### config.mk
export PLATFORM = asap7
export DESIGN_NAME = arbiter_rr_flat
export DESIGN_NICKNAME = d
export VERILOG_FILES = /design/src/rtl/arbiter_pkg.sv /design/src/rtl/arbiter_rr_if.sv /design/src/rtl/arbiter_lane_fifo.sv /design/src/rtl/arbiter_rr.sv /design/src/flat_wrapper.sv
export SDC_FILE = /design/constraint.sdc
export NUM_CORES = 2
export LEC_CHECK = 0
export ABC_AREA = 1
export BUFFER_PORTS_ARGS = -buffer_cell BUFx3_ASAP7_75t_R
export CAP_MARGIN = 20
export CORE_MARGIN = 3
export CORE_UTILIZATION = 35
export CORNER = WC
export CTS_CLUSTER_SIZE = 40
export DETAILED_ROUTE_END_ITERATION = 8
export MAX_ROUTING_LAYER = M5
export SYNTH_ARGS = -nofsm -noshare
export SYNTH_HDL_FRONTEND = slang
export SYNTH_HIERARCHICAL = 1
export SYNTH_MINIMUM_KEEP_SIZE = 0
export SYNTH_SLANG_ARGS = --single-unit
export TNS_END_PERCENT = 50
### constraint.sdc
# times in ps, capacitances in fF
create_clock -name clk -period 955 [get_ports clk]
set_input_delay 191 -clock clk [delete_from_list [all_inputs] [get_ports clk]]
set_output_delay 191 -clock clk [all_outputs]
set_load 10 [all_outputs]
### src/rtl/arbiter_pkg.sv
// arbiter_pkg: width and index helpers shared by arbiter_rr, its interface and lane FIFOs
package arbiter_pkg;

    // Bits needed to index 0..n-1, never less than one.
    function automatic int log2(input int n);
        int r;
        r = 1;
        while ((1 << r) < n) r++;
        return r;
    endfunction

    function automatic int wrap_add(input int a, input int b, input int n);
        return (a + b >= n) ? a + b - n : a + b;
    endfunction

    // Port 0 occupies the most significant slice of the packed data bus.
    function automatic int slice_lo(input int i, input int ports, input int width);
        return (ports - 1 - i) * width;
    endfunction

endpackage

### src/rtl/arbiter_rr_if.sv
// arbiter_rr_if: producer lanes plus the merged consumer stream of arbiter_rr
// ARBITER_RR_SRC_TAG_EN adds src, the source port of the word held in q
interface arbiter_rr_if import arbiter_pkg::*; #(
    parameter int WIDTH = 8,
    parameter int PORTS = 8
);
    logic [0:PORTS-1] push;
    logic [WIDTH*PORTS-1:0] d;
    logic [0:PORTS-1] full;
    logic [0:PORTS-1] almost_full;
    logic [WIDTH-1:0] q;
    logic valid;
    logic stall;
`ifdef ARBITER_RR_SRC_TAG_EN
    logic [log2(PORTS)-1:0] src;
    modport slave (input push, d, stall, output full, almost_full, q, valid, src);
    modport master (output push, d, stall, input full, almost_full, q, valid, src);
`else
    modport slave (input push, d, stall, output full, almost_full, q, valid);
    modport master (output push, d, stall, input full, almost_full, q, valid);
`endif
endinterface

### src/rtl/arbiter_lane_fifo.sv
// arbiter_lane_fifo: first-word-fall-through lane buffer with registered count, full and almost_full
module arbiter_lane_fifo import arbiter_pkg::*; #(
    parameter int WIDTH = 8,
    parameter int FIFO_DEPTH = 32,
    parameter int ALMOST_FULL_THRESHOLD = 1,
    parameter int FIFO_DEPTH_ADDR_WIDTH = log2(FIFO_DEPTH)
) (
    input  logic clk,
    input  logic rst,
    input  logic push,
    input  logic pop,
    input  logic [WIDTH-1:0] din,
    output logic [WIDTH-1:0] dout,
    output logic [FIFO_DEPTH_ADDR_WIDTH:0] count,
    output logic full,
    output logic almost_full
);
    localparam int AW = FIFO_DEPTH_ADDR_WIDTH;
    localparam logic [AW:0] FULL_LVL = (AW + 1)'(FIFO_DEPTH);
    localparam logic [AW:0] AF_LVL = (AW + 1)'(FIFO_DEPTH - ALMOST_FULL_THRESHOLD);

    logic [WIDTH-1:0] mem [FIFO_DEPTH];
    logic [AW-1:0] rd_ptr, wr_ptr;
    logic wr, rd;

    // A push into a full lane is dropped even when the lane is popped that cycle.
    assign wr = push && !full;
    assign rd = pop && count != '0;
    assign dout = mem[rd_ptr];
    assign full = count == FULL_LVL;
    assign almost_full = count >= AF_LVL;

    always_ff @(posedge clk or posedge rst)
        if (rst) begin
            rd_ptr <= '0;
            wr_ptr <= '0;
            count <= '0;
        end else begin
            if (wr) wr_ptr <= wr_ptr + 1'b1;
            if (rd) rd_ptr <= rd_ptr + 1'b1;
            count <= count + {{AW{1'b0}}, wr} - {{AW{1'b0}}, rd};
        end

    always_ff @(posedge clk)
        if (wr) mem[wr_ptr] <= din;

endmodule

### src/rtl/arbiter_rr.sv
// arbiter_rr: per-port FWFT FIFOs merged onto one registered valid/stall stream by burst round-robin
// ARBITER_RR_SRC_TAG_EN adds the src output tagging each word with its source port
module arbiter_rr import arbiter_pkg::*; #(
    parameter int WIDTH = 8,
    parameter int PORTS = 8,
    parameter int FIFO_DEPTH = 32,
    parameter int ALMOST_FULL_THRESHOLD = 1,
    parameter int BURST_LEN = 1,
    parameter int PORTS_ADDR_WIDTH = log2(PORTS),
    parameter int FIFO_DEPTH_ADDR_WIDTH = log2(FIFO_DEPTH)
) (
    input logic clk,
    input logic rst,
    arbiter_rr_if.slave bus
);
    localparam int PAW = PORTS_ADDR_WIDTH;
    localparam int CW = FIFO_DEPTH_ADDR_WIDTH + 1;
    localparam int BW = log2(BURST_LEN);

    logic [WIDTH-1:0] head [PORTS];
    logic [CW-1:0] count [PORTS];
    logic [PORTS-1:0] pop;
    logic [PAW-1:0] ptr, ptr_n, g;
    logic [BW-1:0] bc, bc_n, bc_cur;
    logic [WIDTH-1:0] q_r;
    logic valid_r, found, load, more;

    for (genvar i = 0; i < PORTS; i++) begin : g_lane
        arbiter_lane_fifo #(
            .WIDTH(WIDTH),
            .FIFO_DEPTH(FIFO_DEPTH),
            .ALMOST_FULL_THRESHOLD(ALMOST_FULL_THRESHOLD),
            .FIFO_DEPTH_ADDR_WIDTH(FIFO_DEPTH_ADDR_WIDTH)
        ) u_fifo (
            .clk(clk),
            .rst(rst),
            .push(bus.push[i]),
            .pop(pop[i]),
            .din(bus.d[slice_lo(i, PORTS, WIDTH) +: WIDTH]),
            .dout(head[i]),
            .count(count[i]),
            .full(bus.full[i]),
            .almost_full(bus.almost_full[i])
        );
    end

    assign load = !valid_r || !bus.stall;
    assign bus.q = q_r;
    assign bus.valid = valid_r;

    // A burst only continues on the port ptr already points at; any other winner starts fresh.
    always_comb begin
        found = 1'b0;
        g = ptr;
        for (int k = 0; k < PORTS; k++)
            if (!found && count[wrap_add(int'(ptr), k, PORTS)] != '0) begin
                found = 1'b1;
                g = PAW'(wrap_add(int'(ptr), k, PORTS));
            end
        bc_cur = (g == ptr) ? bc : '0;
        more = count[g] > CW'(1) || (bus.push[g] && !bus.full[g]);
        pop = '0;
        ptr_n = ptr;
        bc_n = bc;
        if (load && found) begin
            pop[g] = 1'b1;
            ptr_n = (int'(bc_cur) + 1 < BURST_LEN && more) ? g : (g == PAW'(PORTS - 1)) ? '0 : g + 1'b1;
            bc_n = (int'(bc_cur) + 1 < BURST_LEN && more) ? bc_cur + 1'b1 : '0;
        end
    end

    always_ff @(posedge clk or posedge rst)
        if (rst) begin
            ptr <= '0;
            bc <= '0;
            valid_r <= 1'b0;
            q_r <= '0;
        end else if (load) begin
            ptr <= ptr_n;
            bc <= bc_n;
            valid_r <= found;
            if (found) q_r <= head[g];
        end

`ifdef ARBITER_RR_SRC_TAG_EN
    logic [PAW-1:0] src_r;
    always_ff @(posedge clk or posedge rst)
        if (rst) src_r <= '0;
        else if (load && found) src_r <= g;
    assign bus.src = src_r;
`endif

endmodule

### src/flat_wrapper.sv
// flat-port wrapper written by rule: the top's interface ports become plain ports
module arbiter_rr_flat import arbiter_pkg::*;
#(
    parameter int WIDTH = 8,
    parameter int PORTS = 8,
    parameter int FIFO_DEPTH = 32,
    parameter int ALMOST_FULL_THRESHOLD = 1,
    parameter int BURST_LEN = 1,
    parameter int PORTS_ADDR_WIDTH = log2(PORTS),
    parameter int FIFO_DEPTH_ADDR_WIDTH = log2(FIFO_DEPTH)
)
  (clk, rst, bus_push, bus_d, bus_stall, bus_full, bus_almost_full, bus_q, bus_valid);
  arbiter_rr_if #(.WIDTH(WIDTH), .PORTS(PORTS)) bus_i ();
  input logic clk;
  input logic rst;
  input wire logic [$bits(bus_i.push)-1:0] bus_push;
  input wire logic [$bits(bus_i.d)-1:0] bus_d;
  input wire logic [$bits(bus_i.stall)-1:0] bus_stall;
  output wire logic [$bits(bus_i.full)-1:0] bus_full;
  output wire logic [$bits(bus_i.almost_full)-1:0] bus_almost_full;
  output wire logic [$bits(bus_i.q)-1:0] bus_q;
  output wire logic [$bits(bus_i.valid)-1:0] bus_valid;
  assign bus_i.push = bus_push;
  assign bus_i.d = bus_d;
  assign bus_i.stall = bus_stall;
  assign bus_full = bus_i.full;
  assign bus_almost_full = bus_i.almost_full;
  assign bus_q = bus_i.q;
  assign bus_valid = bus_i.valid;
  arbiter_rr #(.WIDTH(WIDTH), .PORTS(PORTS), .FIFO_DEPTH(FIFO_DEPTH), .ALMOST_FULL_THRESHOLD(ALMOST_FULL_THRESHOLD), .BURST_LEN(BURST_LEN), .PORTS_ADDR_WIDTH(PORTS_ADDR_WIDTH), .FIFO_DEPTH_ADDR_WIDTH(FIFO_DEPTH_ADDR_WIDTH)) u_core (.clk(clk), .rst(rst), .bus(bus_i));
endmodule
==> summary.txt <==
Timing
  – Final Cycle Share: 105%
  – Fmax: 1000 MHz
  – Final Slew Violations: 0
  – Slew of the pin with the lowest slew margin: between 200 and 300 ps
  – Post-route minimum period: 998 ps
  – Setup Viol. Count Final: a little over 60
  – Fin Hold WS: 61.2 ps
  – Count of final hold-check violations: 0
  – Setup tns final: -1321 ps
  – RSZ-0062 raised after global routing: true
  – Slew headroom: between 10% and 20%
  – Worst setup margin: -43.1 ps
  – Worst Clk Skew: between 20 and 25 ps

Clock network
  – Root cell of the clock tree: BUFx16f
  – Clock Path Buffers: 4
  – Clock sinks: roughly 2200
  – Later-pin clock latency in the skew report: between 150 and 200 ps
  – CTS tree: done
  – Clock slew at reported path FFs: around 21 ps
  – H-Tree Depth: 4
  – CTS Buf Count: around 140

Cells and area
  – Area growth syn-to-layout: 4.22%
  – Fill cells: between 20000 and 25000
  – Non-Filler Cell Area, Final: around 0.0016 sq mm
  – Fin nets: 12177
  – Final core utilization: 36.8%
  – Layout cell share with drive strength beyond 1: a little over a fifth
  – Ant. Diodes: 0

Setup path
  – WP data arrival: 1135 ps
  – Most used cell, CP: BUFx6f
  – FF-to-FF End: u_core/g_lane[7].u_fifo/count[5]
  – Crit. End Element: register
  – Family with the most delay on the worst path: simple AND/OR/NAND/NOR gates
  – Max incr delay on CP: ~99 ps
  – Crit-path max FO: 6
  – Worst Reg-to-Reg Cells: 28
  – Highest-delay cell along the critical path: DFFASRHQNx1
  – Required @ worst endpoint: approximately 1100 ps
  – Critical path startpoint category: register
  – WS Path Type: reg2reg
  – RR Startpoint: u_core/ptr[0]
  – R2R Setup Slk: -43 ps
  – Buffers and inverters on the worst path: 9

Hold path
  – Hold path cells: 2
  – Hold_sp: bus_stall
  – Worst hold path class: in2reg
  – Min-Delay Endpoint: u_core/bus.valid

Global routing
  – First-pass GRT wire length: roughly 50000 um
  – Final global-route overflow total: 0
  – Largest net degree at the start of global routing: 101
  – Vias in the first global route: around 88000
  – Total Routing Usage GR: under 10%

Floorplan
  – Rows: about 250
  – Die height: about 73 um
  – IO Count: 100
  – Die Area: around 0.0053 sq mm
  – Core ar.: between 0.004 and 0.005 sq mm
  – Initial Utilization: about a third
  – Die Wd: between 70 and 80 um

Synth
  – Yosys reg bits: ~2200
  – Synth Warn #: a little over 40
  – Post-synthesis cell area: roughly 0.0016 sq mm
  – Share of the synthesized area in the top cell type: between 30% and 40%
  – Asr flop ratio synth: 6.40%
  – Syn Inst Count: ~12000
  – Netlist cell types: 36
  – Synth area leaders: DFFHQNx1, AO21x1, NOR2x1, OA21x2, NAND2x1
  – Predominant post-synthesis flop cell: DFFHQNx1
  – Sequential-to-total area share from yosys stat: between 40% and 50%
  – Cell taking the most area after synthesis: DFFHQNx1
  – Syn_area_per_cell: approximately 0.13 sq um

Routing
  – Drt first pass iters: 4
  – WL/cell: between 2 and 3 um
  – DR vias: 100864
  – Post-route DRC: 0
  – Drt via density: ~7.8
  – Final WL: 34500 um
  – Antenna viol nets, final: 0
  – Drt initial violations: approximately 2000

Power
  – Pwr Density: 7910 mW/mm^2
  – Leakage: 18300 nW
  – Peak supply drop: 3.54 mV

Status
  – Outcome: finished with violations
  – Failing checks: setup timing

Flow run
  – Max-cap violations: 0

Placement
  – Placement Cell Area: 0.00156 sq mm
  – Final HPWL DP: approximately 22000 um
  – Port Buffers: 99
  – Routability cong.: a little over 0.6
report_power, final:
part / total (mW) / internal [mW] / switching (mW)
Combinational: 6.11 / 3.09 / 3.01
Clock: 2.09 / 1.29 / 0.796
Sequential: 4.81 / 4.11 / 0.691
cell usage in the layout, fill, tap and decap left out, types with 12 or more instances in the layout:
cell type    synthesis  layout
INVx2                9      41
OAI22x1            193     193
BUFx10               0      15
BUFx16f              0      17
XOR2x2             132     132
AND2x2             494     493
OAI21x1            332     332
NAND2x1            821     802
INVx3                1      29
INVx1              504     455
DFFASRHQNx1        140     140
BUFx3              100     168
AO21x1            3197    3197
NOR2x1            1911    1909
BUFx24               0     130
BUFx6f              99      30
BUFx4f              32      19
BUFx5                8      19
OR3x1               65      65
OR3x2               48      48
NOR2x2             175     177
DFFHQNx1          2048    2048
AOI21x1            237     237
AND3x1              45      32
BUFx2              724     327
XNOR2x2             26      26
TIEHIx1              9     140
NOR3x1              15      15
AND3x4               0      12
NAND2x2             30      49
OA21x2             837     837
NAND3x1             34      33
timing repair:
action | 4_1_cts | 5_1_grt
setup buffers | 46 | 16
gates resized for setup | 79 | 22
hold buffers | 0 | 0
setup endpoints to repair | 79 | 77
pin swaps | 68 | 39
cloned | 1 | 0
cell families after synthesis:
family	after synthesis	synth area share, %
other	9	0.0250
XOR/XNOR	158	1.61
buffers and inverters	1495	6.68
AO/OA/AOI/OAI	4800	29.2
AND/OR/NAND/NOR	3649	21.3
flip-flops	2188	41.2
stage by stage:
stage,cells,total power [mW],setup slack (ps)
4_1_cts,12937,13.0,-50.2
6_report,12952,13.0,-43.1
3_3_place_gp,12645,10.9,-87.4
2_1_floorplan,12430,10.2,-82.1
5_1_grt,12952,13.5,-82.2
3_5_place_dp,12645,10.9,-87.0
synth_stat cells, types with 2 or more instances:
cell type,count
BUFx4,16
AND4x1,8
NOR2x2,175
OR3x1,65
OR3x2,48
NAND3x1,34
DFFHQNx1,2048
TIEHIx1,9
AOI21x1,237
NOR2x1,1911
OAI21x1,332
OA21x2,837
INVx1,504
AND3x1,45
BUFx3,100
BUFx6f,99
AO21x1,3197
DFFASRHQNx1,140
XOR2x2,132
NOR3x1,15
BUFx4f,32
BUFx2,724
AOI22x1,3
OAI22x1,193
XNOR2x2,26
INVx2,9
BUFx12f,2
NAND2x2,30
AND2x2,494
NAND2x1,821
BUFx5,8
flip-flops by register name, indices dropped and copies added, names as in the netlist:
name / flops
u_core/g_lane.u_fifo/rd_ptr: 40
u_core/ptr: 3
u_core/bus.valid: 1
u_core/bus.q: 8
u_core/g_lane.u_fifo/mem: 2048
u_core/g_lane.u_fifo/wr_ptr: 40
u_core/g_lane.u_fifo/count: 48
worst max path at each step:
stage / startpoint / to / slack, ps / cells past startpoint
6_report: u_core/ptr[0] / u_core/g_lane[7].u_fifo/count[5] / -43 / 28
2_1_floorplan: u_core/ptr[1] / u_core/g_lane[3].u_fifo/count[5] / -82 / 21
3_3_place_gp: u_core/ptr[0] / u_core/g_lane[3].u_fifo/count[4] / -87 / 25
4_1_cts: u_core/ptr[0] / u_core/g_lane[3].u_fifo/count[5] / -50 / 26
3_5_place_dp: u_core/ptr[0] / u_core/g_lane[3].u_fifo/count[5] / -87 / 25
5_1_grt: u_core/ptr[0] / u_core/g_lane[3].u_fifo/count[4] / -82 / 28
layer usage:
metal | vias to the layer above | routed length, um | GRT usage, %
M7 | - | 0 | -
M6 | 0 | 0 | -
M5 | 0 | 705 | 1.12
M4 | 337 | 2110 | 1.26
M3 | 3512 | 16000 | 14.5
M2 | 56831 | 15800 | 19.1
M1 | 40184 | - | -
worst reg2reg max path: cells and delay by family (launching register included):
kind / cells / stage delay [ps]
xor+xnor: 2 / 103
flops: 1 / 99
buf+inv: 9 / 268
compound gates: 6 / 181
simple gates: 11 / 313
area by class of cell:
cell class,instances,area (sq um),share of cell area [%]
timing repair buffer,514,43.5,2.65
tap,743,21.7,1.32
clock buffer,215,70.1,4.27
clock inverter,31,4.34,0.264
inverter,514,23.8,1.45
multi-input combinational,8607,824,50.1
sequential,2188,650,39.5
tie,140,6.12,0.372
(Power assumes the default switching activity.)
